File: config.mk
export PLATFORM = asap7
export DESIGN_NAME = star_box_draw
export DESIGN_NICKNAME = d
export VERILOG_FILES = /design/src/rtl/star_pkg.sv /design/src/rtl/line_stepper.sv /design/src/rtl/star_box_draw.sv
export SDC_FILE = /design/constraint.sdc
export NUM_CORES = 1
export LEC_CHECK = 0
export BUFFER_PORTS_ARGS = -buffer_cell BUFx2_ASAP7_75t_R
export CAP_MARGIN = 10
export CORE_ASPECT_RATIO = 1.2
export CORE_MARGIN = 1.5
export CORE_UTILIZATION = 54
export CORNER = BC
export CTS_CLUSTER_DIAMETER = 10
export DETAILED_ROUTE_END_ITERATION = 10
export PLACE_DENSITY = 0.84
export SYNTH_ARGS = -nofsm -noshare
export SYNTH_HDL_FRONTEND = slang
export SYNTH_SLANG_ARGS = --single-unit
File: constraint.sdc
# times in ps, capacitances in fF
create_clock -name clk -period 1055 [get_ports clk]
set_input_delay 211 -clock clk [delete_from_list [all_inputs] [get_ports clk]]
set_output_delay 211 -clock clk [all_outputs]
set_load 10 [all_outputs]
File: src/rtl/star_pkg.sv
// Shared definitions for the star display path: coordinate widths, screen limits, box-draw states.
// Optional macro STAR_BOX_CENTRE_MARK_EN adds the S_MARK state.
package star_pkg;

   localparam int XSZ_DEF = 8;
   localparam int YSZ_DEF = 7;
   localparam int X_MAX   = 159;
   localparam int Y_MAX   = 119;
   localparam logic [2:0] BOX_COLOUR_DEF = 3'b100;

   typedef enum logic [2:0] {
      S_IDLE   = 3'd0,
      S_LATCH  = 3'd1,
      S_TOP    = 3'd2,
      S_BOTTOM = 3'd3,
      S_LEFT   = 3'd4,
      S_RIGHT  = 3'd5,
`ifdef STAR_BOX_CENTRE_MARK_EN
      S_MARK   = 3'd6,
`endif
      S_DONE   = 3'd7
   } box_state_t;

endpackage

File: src/rtl/line_stepper.sv
// Start/length/direction counter: after load, emits one coordinate per cycle for len cycles.
module line_stepper #(
   parameter int W = 8
) (
   input  logic         clk,
   input  logic         reset,
   input  logic         load,
   input  logic         dir,
   input  logic [W-1:0] start,
   input  logic [W:0]   len,
   output logic [W-1:0] pos,
   output logic         last
);

   logic [W:0] cnt;

   always_ff @(posedge clk) begin
      if (reset) begin
         pos <= '0;
         cnt <= '0;
      end else if (load) begin
         pos <= start;
         cnt <= len;
      end else if (cnt != '0) begin
         pos <= dir ? pos - W'(1) : pos + W'(1);
         cnt <= cnt - (W+1)'(1);
      end
   end

   // cnt holds the pixels still to emit including the current one
   assign last = (cnt == (W+1)'(1));

endmodule

File: src/rtl/star_box_draw.sv
// Draws a rectangular outline around the star bounding box, one pixel per cycle, into the VGA adapter.
// Optional macro STAR_BOX_CENTRE_MARK_EN appends a single centre-mark pixel after the outline.
module star_box_draw
   import star_pkg::*;
#(
   parameter int         XSZ        = XSZ_DEF,
   parameter int         YSZ        = YSZ_DEF,
   parameter int         MARGIN     = 1,
   parameter logic [2:0] BOX_COLOUR = BOX_COLOUR_DEF
) (
   input  logic           clk,
   input  logic           reset,
   input  logic           go_draw,
   input  logic [XSZ-1:0] x_left,
   input  logic [XSZ-1:0] x_right,
   input  logic [YSZ-1:0] y_top,
   input  logic [YSZ-1:0] y_bottom,
   output logic [XSZ-1:0] x_out,
   output logic [YSZ-1:0] y_out,
   output logic [2:0]     colour,
   output logic           plot,
   output logic           busy,
   output logic           done_draw,
   output logic           box_err,
   output box_state_t     dbg_state
);

   localparam int SW = (XSZ > YSZ) ? XSZ : YSZ;
   localparam logic [XSZ-1:0] MXS  = XSZ'(MARGIN);
   localparam logic [YSZ-1:0] MYS  = YSZ'(MARGIN);
   localparam logic [XSZ:0]   MX   = (XSZ+1)'(MARGIN);
   localparam logic [YSZ:0]   MY   = (YSZ+1)'(MARGIN);
   localparam logic [XSZ:0]   XLIM = (XSZ+1)'(X_MAX);
   localparam logic [YSZ:0]   YLIM = (YSZ+1)'(Y_MAX);
`ifdef STAR_BOX_CENTRE_MARK_EN
   localparam box_state_t AFTER_RIGHT = S_MARK;
`else
   localparam box_state_t AFTER_RIGHT = S_DONE;
`endif

   box_state_t state, nxt;
   logic [XSZ-1:0] xl_q, xr_q, l_c, r_c, x_cur, x_hold;
   logic [YSZ-1:0] yt_q, yb_q, t_c, b_c, t_p1, y_cur, y_hold;
   logic [XSZ:0]   r_full, wlen;
   logic [YSZ:0]   b_full, hlen, side_len;
   logic           err_c, en_bottom, en_sides, en_right;
   logic           ld, st_last;
   logic [SW-1:0]  ld_start, st_pos;
   logic [SW:0]    ld_len;
   logic           unused_ok;

   // Start/done handshake: go_draw is accepted only in S_IDLE; busy covers the whole draw and
   // drops in the S_DONE cycle, where done_draw pulses once with box_err valid alongside it.
   always_ff @(posedge clk) begin
      if (reset) begin
         state  <= S_IDLE;
         xl_q   <= '0;
         xr_q   <= '0;
         yt_q   <= '0;
         yb_q   <= '0;
         x_hold <= '0;
         y_hold <= '0;
      end else begin
         state  <= nxt;
         x_hold <= x_cur;
         y_hold <= y_cur;
         if (state == S_IDLE && go_draw) begin
            xl_q <= x_left;
            xr_q <= x_right;
            yt_q <= y_top;
            yb_q <= y_bottom;
         end
      end
   end

   // Outline limits are clamped to the screen; captured values stay stable for the whole draw
   assign l_c    = (xl_q >= MXS) ? xl_q - MXS : '0;
   assign t_c    = (yt_q >= MYS) ? yt_q - MYS : '0;
   assign r_full = {1'b0, xr_q} + MX;
   assign b_full = {1'b0, yb_q} + MY;
   assign r_c    = (r_full > XLIM) ? XLIM[XSZ-1:0] : r_full[XSZ-1:0];
   assign b_c    = (b_full > YLIM) ? YLIM[YSZ-1:0] : b_full[YSZ-1:0];

   assign err_c = (xl_q > xr_q) || (yt_q > yb_q) ||
                  ({1'b0, xr_q} > XLIM) || ({1'b0, yb_q} > YLIM);

   assign wlen      = {1'b0, r_c} - {1'b0, l_c} + (XSZ+1)'(1);
   assign hlen      = {1'b0, b_c} - {1'b0, t_c} + (YSZ+1)'(1);
   assign side_len  = hlen - (YSZ+1)'(2);
   assign t_p1      = t_c + YSZ'(1);
   assign en_bottom = (b_c != t_c);
   assign en_sides  = (hlen >= (YSZ+1)'(3));
   assign en_right  = en_sides && (r_c != l_c);

`ifdef STAR_BOX_CENTRE_MARK_EN
   logic [XSZ:0] cx_sum;
   logic [YSZ:0] cy_sum;
   assign cx_sum    = {1'b0, xl_q} + {1'b0, xr_q};
   assign cy_sum    = {1'b0, yt_q} + {1'b0, yb_q};
   assign unused_ok = ^{cx_sum[0], cy_sum[0], st_pos};
`else
   assign unused_ok = ^st_pos;
`endif

   always_comb begin
      nxt      = state;
      ld       = 1'b0;
      ld_start = '0;
      ld_len   = '0;
      case (state)
         S_IDLE:   if (go_draw) nxt = S_LATCH;
         S_LATCH:  nxt = err_c ? S_DONE : S_TOP;
         S_TOP:    if (st_last) nxt = en_bottom ? S_BOTTOM : (en_sides ? S_LEFT : AFTER_RIGHT);
         S_BOTTOM: if (st_last) nxt = en_sides ? S_LEFT : AFTER_RIGHT;
         S_LEFT:   if (st_last) nxt = en_right ? S_RIGHT : AFTER_RIGHT;
         S_RIGHT:  if (st_last) nxt = AFTER_RIGHT;
`ifdef STAR_BOX_CENTRE_MARK_EN
         S_MARK:   if (st_last) nxt = S_DONE;
`endif
         S_DONE:   nxt = S_IDLE;
         default:  nxt = S_IDLE;
      endcase
      // Reload the shared stepper on the same edge the previous segment ends: no gap cycles
      if (nxt != state) begin
         case (nxt)
            S_TOP, S_BOTTOM: begin
               ld       = 1'b1;
               ld_start = SW'(l_c);
               ld_len   = (SW+1)'(wlen);
            end
            S_LEFT, S_RIGHT: begin
               ld       = 1'b1;
               ld_start = SW'(t_p1);
               ld_len   = (SW+1)'(side_len);
            end
`ifdef STAR_BOX_CENTRE_MARK_EN
            S_MARK: begin
               ld       = 1'b1;
               ld_len   = (SW+1)'(1);
            end
`endif
            default: ld = 1'b0;
         endcase
      end
   end

   line_stepper #(.W(SW)) u_step (
      .clk   (clk),
      .reset (reset),
      .load  (ld),
      .dir   (1'b0),
      .start (ld_start),
      .len   (ld_len),
      .pos   (st_pos),
      .last  (st_last)
   );

   always_comb begin
      plot  = 1'b0;
      x_cur = x_hold;
      y_cur = y_hold;
      case (state)
         S_TOP:    begin plot = 1'b1; x_cur = st_pos[XSZ-1:0]; y_cur = t_c; end
         S_BOTTOM: begin plot = 1'b1; x_cur = st_pos[XSZ-1:0]; y_cur = b_c; end
         S_LEFT:   begin plot = 1'b1; x_cur = l_c; y_cur = st_pos[YSZ-1:0]; end
         S_RIGHT:  begin plot = 1'b1; x_cur = r_c; y_cur = st_pos[YSZ-1:0]; end
`ifdef STAR_BOX_CENTRE_MARK_EN
         S_MARK:   begin plot = 1'b1; x_cur = cx_sum[XSZ:1]; y_cur = cy_sum[YSZ:1]; end
`endif
         default:  plot = 1'b0;
      endcase
   end

   assign x_out     = x_cur;
   assign y_out     = y_cur;
   assign colour    = BOX_COLOUR;
   assign busy      = (state != S_IDLE) && (state != S_DONE);
   assign done_draw = (state == S_DONE);
   assign box_err   = (state == S_DONE) && err_c;
   assign dbg_state = state;

endmodule
==> impl_summary.log, run 1 <==
INFO  metric worst-endpoint-arrival = roughly 350 ps
INFO  metric holdCritPathClass = reg -> reg
INFO  metric syn_area_per_cell = 0.1194 um^2
INFO  metric grt_pass1_wl = ~2900 um
INFO  metric iter_0_drt_violations = 262
INFO  metric number_of_hold_violations_in_the_final_report = 0
INFO  metric via_count_of_the_first_global_routing_pass = 5830
INFO  metric deepest_clock_path_buffer_count = 2
INFO  metric yosysUniqueCellTypes = slightly below 50
INFO  metric crit_family = buffers and inverters
INFO  metric clock_latency = about 47 ps
INFO  metric synth_seq_cells = 65
INFO  metric crit_required = 844 ps
INFO  metric syn_inst = 710
INFO  metric core_area = 153.8 um^2
INFO  metric drt_pre_antenna_iters = 6
INFO  metric max_slew_margin = 58.67%
INFO  metric top_level_ports = 58
INFO  metric worst_path_largest_cell_delay = 86 ps
INFO  metric post-synth-top-area-fraction = 22.36%
INFO  metric period_needed = 556.1 ps
INFO  metric htreeDepth = 3
INFO  metric syn_to_final_growth = 5.451%
INFO  metric fp.dieW = around 14 um
INFO  metric port_buffers = 54
INFO  metric post-synth-top-area-cell = DFFHQNx1_ASAP7_75t_R
INFO  metric hold_slack = 48.40 ps
INFO  metric fmaxAchievable = roughly 1.8 GHz
INFO  metric clkTransAtPathRegs = about 17 ps
INFO  metric cts-buffers-inserted = 9
INFO  metric setup-tns-final = 0 ps
INFO  metric die_height = 16.73 um
INFO  metric slew_viol_final = 0
INFO  metric wl_per_cell = 2.219 um
INFO  metric timing_worst_setup_path_type = reg -> out
INFO  metric layout-drive-gt1-share = 42.60%
INFO  metric cts_resized = 0
INFO  metric global_route.overflow_total = 0
INFO  metric clkSinkCount = 65
INFO  metric critical-path-top-cell-by-count = INVx1_ASAP7_75t_R
INFO  metric grt_max_degree = 63
INFO  metric setup_viol = 0
INFO  metric reported_max_cap_violation_count = 0
INFO  metric max_slew.worst_pin.slew = about 130 ps
INFO  metric postSynth.asyncResetShare = 0%
INFO  metric grt_setup_unrepaired = no
INFO  metric final_min_period_over_clock_period = 52.71%
INFO  metric final_nets = roughly 760
INFO  metric initial_core_util = between 50% and 60%
INFO  metric fin_worst_skew = approximately 2.9 ps
INFO  metric place_worst_setup_slack = 536.9 ps
INFO  metric register_area_share_after_synthesis = 22.36%
INFO  metric worst_setup_path_start_kind = flip-flop
INFO  metric synth_flop_cell = DFFHQNx1_ASAP7_75t_R
INFO  metric sequential_cell_area = ~19 um^2
INFO  metric dieArea = 241.5 um^2
INFO  metric drt-vias-per-instance = a little under 8
INFO  metric mappedNetlistArea = ~85 um^2
INFO  metric drc = 0
INFO  metric final_wtd_congestion = between 0.6 and 0.7
INFO  metric clockRootBuffer = BUFx4_ASAP7_75t_R
INFO  metric placementRows = 50
INFO  metric result_of_the_run = finished, final reports clean
INFO  metric multi_input_area = 57.98 um^2
INFO  metric synth_most_common_cell = DFFHQNx1_ASAP7_75t_R
INFO  metric setup.worst_path.end_class = output pin
INFO  metric postLayoutSetupSlackWorst = 498.9 ps
INFO  metric placed_cells_incl_taps = 805
INFO  metric count_of_synthesis_stage_warnings_from_yosys = 1
INFO  metric layout.cells.non_filler = 823
INFO  metric tritoncts = done
INFO  metric cts_hold_repair.buffers = 0
INFO  metric track_usage = 9.036%
INFO  metric ys_top_cells_by_area = DFFHQNx1_ASAP7_75t_R 22%, OA211x2_ASAP7_75t_R 8.4%, NAND2x1_ASAP7_75t_R 6.4%, AND2x2_ASAP7_75t_R 6.1%, XNOR2x2_ASAP7_75t_R 5.7%
INFO  metric dr_total_vias = 6548
INFO  metric worstPathMaxFanout = 20
INFO  metric netlist_top_cells_count = 65 x DFFHQNx1_ASAP7_75t_R, 62 x NAND2x1_ASAP7_75t_R, 61 x OA211x2_ASAP7_75t_R
INFO  metric num_antenna_cells = 0
INFO  metric cpMaxStageDelayCell = DFFHQNx1_ASAP7_75t_R
INFO  metric critical_path_buf_inv_count = 3
INFO  metric cts_post_setup_buffers_inserted = 0
INFO  metric route.final.wire_length = 1826 um
INFO  metric detailed_place_hpwl = around 1400 um
INFO  metric postRouteAntennaNets = 0
INFO  metric n_fill_cell = 796
INFO  metric path_cells = INVx1 > NAND2x1 > AND2x2 > INVx1 > OAI22x1 > AO221x1 > BUFx2
worst register-to-register path: stages (launching register included):
cell,delay [ps]
DFFHQNx1_ASAP7_75t_R,68
OR4x1_ASAP7_75t_R,48
AND2x2_ASAP7_75t_R,20
OR4x2_ASAP7_75t_R,36
INVx2_ASAP7_75t_R,15
FAx1_ASAP7_75t_R,68
INVx1_ASAP7_75t_R,23
AND4x1_ASAP7_75t_R,27
AOI21x1_ASAP7_75t_R,11
AO21x1_ASAP7_75t_R,21
AO211x2_ASAP7_75t_R,20
OA211x2_ASAP7_75t_R,42
XNOR2x1_ASAP7_75t_R,46
AO21x1_ASAP7_75t_R,39
OA211x2_ASAP7_75t_R,35
kinds of logic after synthesis:
group	share of synthesized area, %
adder cells (fa/ha/maj)	2.545
flip-flops	22.36
buffers and inverters	9.149
other	0.1032
XOR/XNOR	8.547
AND/OR/NAND/NOR	27.03
AO/OA/AOI/OAI	30.27
metrics by stage:
stage               util, %  instance area (um^2)
floorplan                 -                 84.83
detailed placement    56.41                 86.77
CTS                   57.78                 88.88
global route          58.12                 89.40
finish                58.12                 89.40
global placement      56.41                 86.77
area by class of cell:
type	instances	area share (%)
clock buffer	16	2.365
inverter	62	3.082
multi-input combinational	520	64.86
sequential	65	21.20
tap	100	3.262
tie	3	0.1468
timing repair buffer	57	5.088
routing by layer:
layer / global-route usage, % / wire (um) / vias to the layer above
M5: 2.191 / 62 / 2
M7: 0 / 0 / -
M1: - / - / 2499
M6: 0 / 1 / 0
M3: 20.12 / 965 / 443
M2: 19.12 / 630 / 3539
M4: 1.983 / 165 / 65
layout by cell type, fill, tap and decap left out, drive strengths merged, types with 6 or more instances in the layout:
master,instances
OR2,12
OR3,18
OAI21,15
XOR2,13
AO21,37
OR5,6
NAND2,62
AO221,14
XNOR2,32
OA211,61
INV,62
FA,8
AND3,34
AND4,15
AND2,59
OA21,33
BUF,73
AO22,6
DFFHQN,65
AOI21,18
NOR2,21
OR4,14
final timing paths:
check                startpoint       endpoint  slack [ps]  cells past startpoint
setup / recovery   dbg_state[2]       y_out[5]         499                      7
hold / removal    u_step.cnt[8]  u_step.cnt[8]          48                      2
setup reg to reg        yb_q[0]  u_step.cnt[3]         535                     14
hold reg to reg   u_step.cnt[8]  u_step.cnt[8]          48                      2
flip-flops by register name, indices dropped and copies added (netlist names):
register and count:
u_step.cnt 9, y_hold 7, dbg_state 3, u_step.pos 8, yt_q 7, xr_q 8, x_hold 8, xl_q 8
yb_q 7
Power of run 1 is not shown: default switching activity piles up to over one toggle a cycle in this logic, so the estimate is an artifact.
==> run 2: changes to the inputs <==
clock period = 520 ps   (was 1055 ps; I/O delays follow)
==> impl_summary.log, run 2 (synthesized netlist as in run 1, its figures left out) <==
INFO  metric largest_reg_flops = 9 (unchanged)
INFO  metric grt_max_degree = 61 (-3.2%)
INFO  metric worst_setup_path_start_kind = flip-flop
INFO  metric drc = 0 (unchanged)
INFO  metric hold_slack = 49.08 ps (+0.6783 ps)
INFO  metric dpl-instance-area = 87.55 um^2 (+0.91%)
INFO  metric max_slew.worst_pin.slew = 132.7 ps (+0.4801 ps)
INFO  metric mostFrequentLayoutCell = DFFHQNx1_ASAP7_75t_R
INFO  metric n_fill_cell = 745 (-6.4%)
INFO  metric postRouteAntennaNets = 0 (unchanged)
INFO  metric period_needed = 476.3 ps
INFO  metric fin_worst_skew = 3.149 ps (+0.2083 ps)
INFO  metric placed_cells_incl_taps = 814 (+1.1%)
INFO  metric dr_total_vias = 6611 (+0.96%)
INFO  metric syn_to_final_growth = 6.345%
INFO  metric final_min_period_over_clock_period = 91.59%
INFO  metric finalInstanceArea = 90.16 um^2 (+0.85%)
INFO  metric holdCritPathClass = reg -> reg
INFO  metric core_area = 153.8 um^2 (unchanged)
INFO  metric drt_pre_antenna_iters = 4 (-2)
INFO  metric fp.dieW = 14.44 um (unchanged)
INFO  metric crit_required = 559 ps (-285 ps)
INFO  metric cts_hold_repair.buffers = 0 (unchanged)
INFO  metric port_buffers = 54 (unchanged)
INFO  metric htreeDepth = 3 (unchanged)
INFO  metric setup-tns-final = 0 ps (unchanged)
INFO  metric deepest_clock_path_buffer_count = 2 (unchanged)
INFO  metric clkTransAtPathRegs = 17 ps (about the same)
INFO  metric dieArea = 241.5 um^2 (unchanged)
INFO  metric die_height = 16.73 um (unchanged)
INFO  metric clockRootBuffer = BUFx4_ASAP7_75t_R
INFO  metric layout-drive-gt1-share = 43.23% (+0.63 points)
INFO  metric grt_pass1_wl = 2899 um (+1.2%)
INFO  metric setup_viol = 0 (unchanged)
INFO  metric tritoncts = done
INFO  metric num_antenna_cells = 0 (unchanged)
INFO  metric max_slew_margin = 58.52% (-0.15 points)
INFO  metric placementRows = 50 (unchanged)
INFO  metric global_route.overflow_total = 0 (unchanged)
INFO  metric detailed_place_hpwl = 1483 um (+3.1%)
INFO  metric clock_latency = 48 ps (about the same)
INFO  metric slew_viol_final = 0 (unchanged)
INFO  metric setup.worst_path.end_class = flip-flop
INFO  metric route.final.wire_length = 1868 um (+2.3%)
INFO  metric clkSinkCount = 65 (unchanged)
INFO  metric grt_setup_unrepaired = no
INFO  metric track_usage = 9.129% (+0.093 points)
INFO  metric final_nets = 768 (+1.2%)
INFO  metric fmaxAchievable = 2.100 GHz
INFO  metric reported_max_cap_violation_count = 0 (unchanged)
INFO  metric result_of_the_run = finished, final reports clean
INFO  metric number_of_hold_violations_in_the_final_report = 0 (unchanged)
INFO  metric top_level_ports = 58 (unchanged)
INFO  metric layout.cells.most_common_list = 65 x DFFHQNx1_ASAP7_75t_R, 62 x NAND2x1_ASAP7_75t_R, 61 x OA211x2_ASAP7_75t_R
INFO  metric dr_wl_m4 = 188 um (+14%)
INFO  metric wl_per_cell = 2.248 um (+1.3%)
INFO  metric detail_route.wirelength.m2 = 605 um (-4.0%)
INFO  metric initial_core_util = 55.12% (unchanged)
INFO  metric iter_0_drt_violations = 223 (-15%)
INFO  metric layout.cells.non_filler = 831 (+0.97%)
INFO  metric drt-vias-per-instance = 7.955 (about the same)
INFO  metric timing_worst_setup_path_type = reg -> reg
INFO  metric cts-buffers-inserted = 9 (unchanged)
INFO  metric worstPathMaxFanout = 19 (-5.0%)
INFO  metric regMostFlops = u_step.cnt
INFO  metric worst-endpoint-arrival = 515 ps (+170 ps)
INFO  metric via_count_of_the_first_global_routing_pass = 5891 (+1.0%)
INFO  metric final_wtd_congestion = 0.6323 (+0.37%)
INFO  metric wl_m3 = 985 um (+2.1%)
==> run 2: final cells by class <==
cell class	instances	area, um^2	share of cell area [%]
Multi-Input combinational cell	520	57.98	64.31
Sequential cell	65	18.95	21.02
Timing Repair Buffer	66	4.986	5.530
Tap cell	100	2.916	3.234
Inverter	62	2.756	3.056
Clock buffer	14	2.333	2.587
Tie cell	3	0.1312	0.1455
Clock inverter	1	0.1021	0.1132
==> run 2: repair_timing <==
| action | CTS | global route |
|---|---|---|
| setup buffers | 0 | 2 |
| gates resized for setup | 0 | 0 |
| endpoints found under the setup margin | 0 | 2 |
==> run 2: metrics by stage <==
stage	util (%)	setup WS, ps
after floorplan	-	72.08
after global placement	56.92	32.42
after detailed placement	56.92	13.50
after CTS	58.50	18.44
after global routing	58.62	33.67
final	58.62	43.71
==> run 2: per-layer routing <==
layer	global-route usage [%]	part of all wire [%]	up-vias
M6	0	0.11	0
M5	3.328	4.7	2
M7	0	0	-
M2	18.84	32	3549
M4	1.967	10	75
M1	-	-	2518
M3	19.91	53	467
==> run 2: path summary, 6_finish.rpt <==
path	cells after the start	start	slack, ps	endpoint
max reg2reg	15	yb_q[3]	44	u_step.cnt[7]
min reg2reg	2	u_step.cnt[8]	49	u_step.cnt[8]
max	15	yb_q[3]	44	u_step.cnt[7]
min	2	u_step.cnt[8]	49	u_step.cnt[8]
==> run 2: worst max-delay path, stage by stage (launching register included) <==
cell	delay (ps)
DFFHQNx1_ASAP7_75t_R	56
OR4x1_ASAP7_75t_R	42
AND2x2_ASAP7_75t_R	20
OR4x2_ASAP7_75t_R	36
INVx2_ASAP7_75t_R	15
FAx1_ASAP7_75t_R	31
BUFx3_ASAP7_75t_R	19
INVx1_ASAP7_75t_R	10
AND4x1_ASAP7_75t_R	25
AOI21x1_ASAP7_75t_R	12
NAND3x1_ASAP7_75t_R	18
AO211x2_ASAP7_75t_R	25
OA211x2_ASAP7_75t_R	40
XNOR2x1_ASAP7_75t_R	49
AO21x1_ASAP7_75t_R	37
AND4x1_ASAP7_75t_R	26
Power of run 2 is left out for the same reason.
==> run 3: changes to the inputs <==
SYNTH_HIERARCHICAL = 1   (was unset)
SYNTH_MINIMUM_KEEP_SIZE = 0   (was unset)
clock period = 550 ps   (was 520 ps; I/O delays follow)
==> impl_summary.log, run 3 <==
INFO  metric dpl-instance-area = 90.02 um^2 (+2.8%)
INFO  metric grt_max_degree = 48 (-21%)
INFO  metric deepest_clock_path_buffer_count = 2 (unchanged)
INFO  metric whs_path_depth = 2 (unchanged)
INFO  metric fin_worst_skew = 2.942 ps (-0.2074 ps)
INFO  metric path_cells = OR4x1 > OA211x2 > OR4x1 > AO22x2 > MAJx2 > FAx1 > OR4x1 > NOR3x1 > AND4x1 > AO211x2 > XNOR2x2 > OA211x2 > AOI21x1 > INVx1 > OA211x2 > OA21x2
INFO  metric crit_required = 596 ps (+37 ps)
INFO  metric register_area_share_after_synthesis = 21.59% (-0.77 points)
INFO  metric num_antenna_cells = 0 (unchanged)
INFO  metric synth_flop_cell = DFFHQNx1_ASAP7_75t_R
INFO  metric drt_pre_antenna_iters = 4 (unchanged)
INFO  metric dieArea = 248.4 um^2 (+2.9%)
INFO  metric worst_path_largest_cell_delay = 60 ps (+4 ps)
INFO  metric global_route.overflow_total = 0 (unchanged)
INFO  metric worstPathMaxFanout = 18 (-1)
INFO  metric finalInstanceArea = 92.47 um^2 (+2.6%)
INFO  metric netlist_top_cells_count = 70 x NAND2x1_ASAP7_75t_R, 68 x INVx1_ASAP7_75t_R, 65 x DFFHQNx1_ASAP7_75t_R
INFO  metric grt_busiest_layer = M2
INFO  metric drc = 0 (unchanged)
INFO  metric final_nets = 785 (+2.2%)
INFO  metric clock_latency = 48 ps (about the same)
INFO  metric holdCritPathClass = reg -> reg
INFO  metric setup-tns-final = 0 ps (unchanged)
INFO  metric result_of_the_run = finished, final reports clean
INFO  metric initial_core_util = 54.92% (-0.20 points)
INFO  metric cts_post_setup_buffers_inserted = 0 (unchanged)
INFO  metric core_area = 159.9 um^2 (+3.9%)
INFO  metric cts-buffers-inserted = 9 (unchanged)
INFO  metric drt-vias-per-instance = 7.826 (-1.6%)
INFO  metric clkSinkCount = 65 (unchanged)
INFO  metric m3_usage = 19.64% (-0.27 points)
INFO  metric clkTransAtPathRegs = 18 ps (about the same)
INFO  metric layout.cells.most_common_list = 70 x NAND2x1_ASAP7_75t_R, 68 x INVx1_ASAP7_75t_R, 65 x DFFHQNx1_ASAP7_75t_R
INFO  metric timing.hold.worst_endpoint = u_step/cnt[8]
INFO  metric postSynth.asyncResetShare = 0% (unchanged)
INFO  metric top_level_ports = 58 (unchanged)
INFO  metric grt_pass1_wl = 2953 um (+1.9%)
INFO  metric dr_total_vias = 6652 (+0.62%)
INFO  metric htreeDepth = 3 (unchanged)
INFO  metric fp.dieW = 14.64 um (+1.4%)
INFO  metric port_buffers = 54 (unchanged)
INFO  metric number_of_hold_violations_in_the_final_report = 0 (unchanged)
INFO  metric period_needed = 533.1 ps (+56.81 ps)
INFO  metric count_of_synthesis_stage_warnings_from_yosys = 33 (+32)
INFO  metric post-synth-top-area-fraction = 21.59% (-0.77 points)
INFO  metric slew_viol_final = 0 (unchanged)
INFO  metric worst_setup_path_start_kind = flip-flop
INFO  metric wl_per_cell = 2.171 um (-3.4%)
INFO  metric fmaxAchievable = 1.876 GHz (-11%)
INFO  metric hold_start = u_step/cnt[8]
INFO  metric max_slew_margin = 29.25% (-29 points)
INFO  metric setup.worst_path.end_class = flip-flop
INFO  metric setup_viol = 0 (unchanged)
INFO  metric final_min_period_over_clock_period = 96.93% (+5.3 points)
INFO  metric synth_seq_cells = 65 (unchanged)
INFO  metric layout-drive-gt1-share = 40.91% (-2.3 points)
INFO  metric tritoncts = done
INFO  metric critical_path_buf_inv_count = 1 (-2)
INFO  metric postRouteAntennaNets = 0 (unchanged)
INFO  metric grtUsagem4 = 1.954% (-0.012 points)
INFO  metric placementRows = 51 (+2.0%)
INFO  metric timing.reg2reg.setup_slack = 17 ps (-27 ps)
INFO  metric ys_top_cells_by_area = DFFHQNx1_ASAP7_75t_R 22%, NAND2x1_ASAP7_75t_R 7.0%, OA211x2_ASAP7_75t_R 6.8%, XNOR2x2_ASAP7_75t_R 5.3%, AND2x2_ASAP7_75t_R 4.8%
INFO  metric detailed_place_hpwl = 1447 um (-2.4%)
INFO  metric synth_most_common_cell = NAND2x1_ASAP7_75t_R
INFO  metric reg2regPathDepth = 16 (+1)
INFO  metric crit-reg2reg-launch = yb_q[5]
INFO  metric cts_resized = 0 (unchanged)
INFO  metric grt_setup_unrepaired = no
INFO  metric iter_0_drt_violations = 190 (-15%)
INFO  metric critical_path.reg2reg.endpoint = u_step/pos[1]
INFO  metric route.final.wire_length = 1845 um (-1.2%)
INFO  metric syn_area_per_cell = 0.1213 um^2 (+1.6%)
INFO  metric mostFrequentLayoutCell = NAND2x1_ASAP7_75t_R
INFO  metric largest_reg_flops = 9 (unchanged)
INFO  metric timing_worst_setup_path_type = reg -> reg
INFO  metric regMostFlops = u_step/cnt
INFO  metric worst-endpoint-arrival = 579 ps (+64 ps)
INFO  metric via_count_of_the_first_global_routing_pass = 6034 (+2.4%)
INFO  metric post-synth-top-area-cell = DFFHQNx1_ASAP7_75t_R
INFO  metric die_height = 16.97 um (+1.4%)
INFO  metric mappedNetlistArea = 87.80 um^2 (+3.6%)
INFO  metric cts_hold_repair.buffers = 0 (unchanged)
INFO  metric crit_family = compound AO/OA/AOI/OAI gates
INFO  metric yosysUniqueCellTypes = 51 (+4.1%)
INFO  metric reported_max_cap_violation_count = 0 (unchanged)
INFO  metric clockRootBuffer = BUFx4_ASAP7_75t_R
INFO  metric post-route-util = 57.84% (-0.78 points)
INFO  metric syn_inst = 724 (+2.0%)
INFO  metric max_slew.worst_pin.slew = 226.4 ps (+93.67 ps)
INFO  metric gr-usage-m2 = 20.04% (+1.2 points)
INFO  metric cpMaxStageDelayCell = DFFHQNx1_ASAP7_75t_R
INFO  metric final_wtd_congestion = 0.6026 (-4.7%)
INFO  metric syn_to_final_growth = 5.314%
INFO  metric track_usage = 9.113% (-0.016 points)
INFO  metric hold_slack = 49.10 ps (+0.02060 ps)
## run 3: cell types whose count changed after synthesis, moves of 7 or more
cell                 change
OA21x2_ASAP7_75t_R      -18
AND2x2_ASAP7_75t_R      -11
BUFx2_ASAP7_75t_R       -11
OA211x2_ASAP7_75t_R     -10
OA22x2_ASAP7_75t_R      +10
INVx1_ASAP7_75t_R        +9
AND3x1_ASAP7_75t_R       -8
AO21x1_ASAP7_75t_R       +8
NAND2x1_ASAP7_75t_R      +8
NOR2x2_ASAP7_75t_R       +8
AO222x2_ASAP7_75t_R      +7
BUFx6f_ASAP7_75t_R       +7
## run 3: logic make-up (layout without fill, tap and decap cells)
family	Yosys count	in the layout	share of synthesized area, %
buffers and inverters	133	153	10.43
AND/OR/NAND/NOR	257	257	27.98
AO/OA/AOI/OAI	207	207	28.56
flip-flops	65	65	21.59
XOR/XNOR	47	47	8.652
other	2	6	0.09963
adder cells (fa/ha/maj)	13	13	2.690
## run 3: metrics by stage
stage / instances / worst slack (ps)
3_3_place_gp: 834 / 34.82
2_1_floorplan: 728 / 32.78
4_1_cts: 850 / 21.45
6_report: 850 / 16.90
3_5_place_dp: 834 / 21.25
5_1_grt: 850 / 4.601
## run 3: final cells by class
cell class | count | area (um^2)
Inverter | 68 | 2.974
Tie cell | 6 | 0.2624
Multi-Input combinational cell | 524 | 59.60
Fill cell | 796 | 67.40
Clock inverter | 1 | 0.07290
Clock buffer | 15 | 2.377
Timing Repair Buffer | 69 | 5.249
Sequential cell | 65 | 18.95
Tap cell | 102 | 2.974
## run 3: per-layer routing
layer / vias up / routed length [um] / share of wire [%]
M1: 2537 / - / -
M2: 3631 / 649 / 35
M3: 433 / 978 / 53
M4: 48 / 168 / 9.1
M5: 3 / 45 / 2.4
M6: 0 / 3 / 0.16
M7: - / 0 / 0
## run 3: worst min-delay path: stages (launching register included)
cell and delay, ps:
DFFHQNx1_ASAP7_75t_R 41, OR3x1_ASAP7_75t_R 14, AOI21x1_ASAP7_75t_R 6
## run 3: worst max path at each step
stage / startpoint / end / cells after the start / slack [ps]
after CTS: yb_q[5] / u_step/pos[1] / 16 / 21
final: yb_q[5] / u_step/pos[1] / 16 / 17
after floorplan: yt_q[1] / u_step/cnt[1] / 21 / 33
after global placement: yb_q[5] / u_step/pos[1] / 16 / 35
after global routing: yb_q[5] / u_step/pos[1] / 16 / 5
after detailed placement: yb_q[5] / u_step/pos[1] / 16 / 21
Power of run 3 is left out for the same reason.
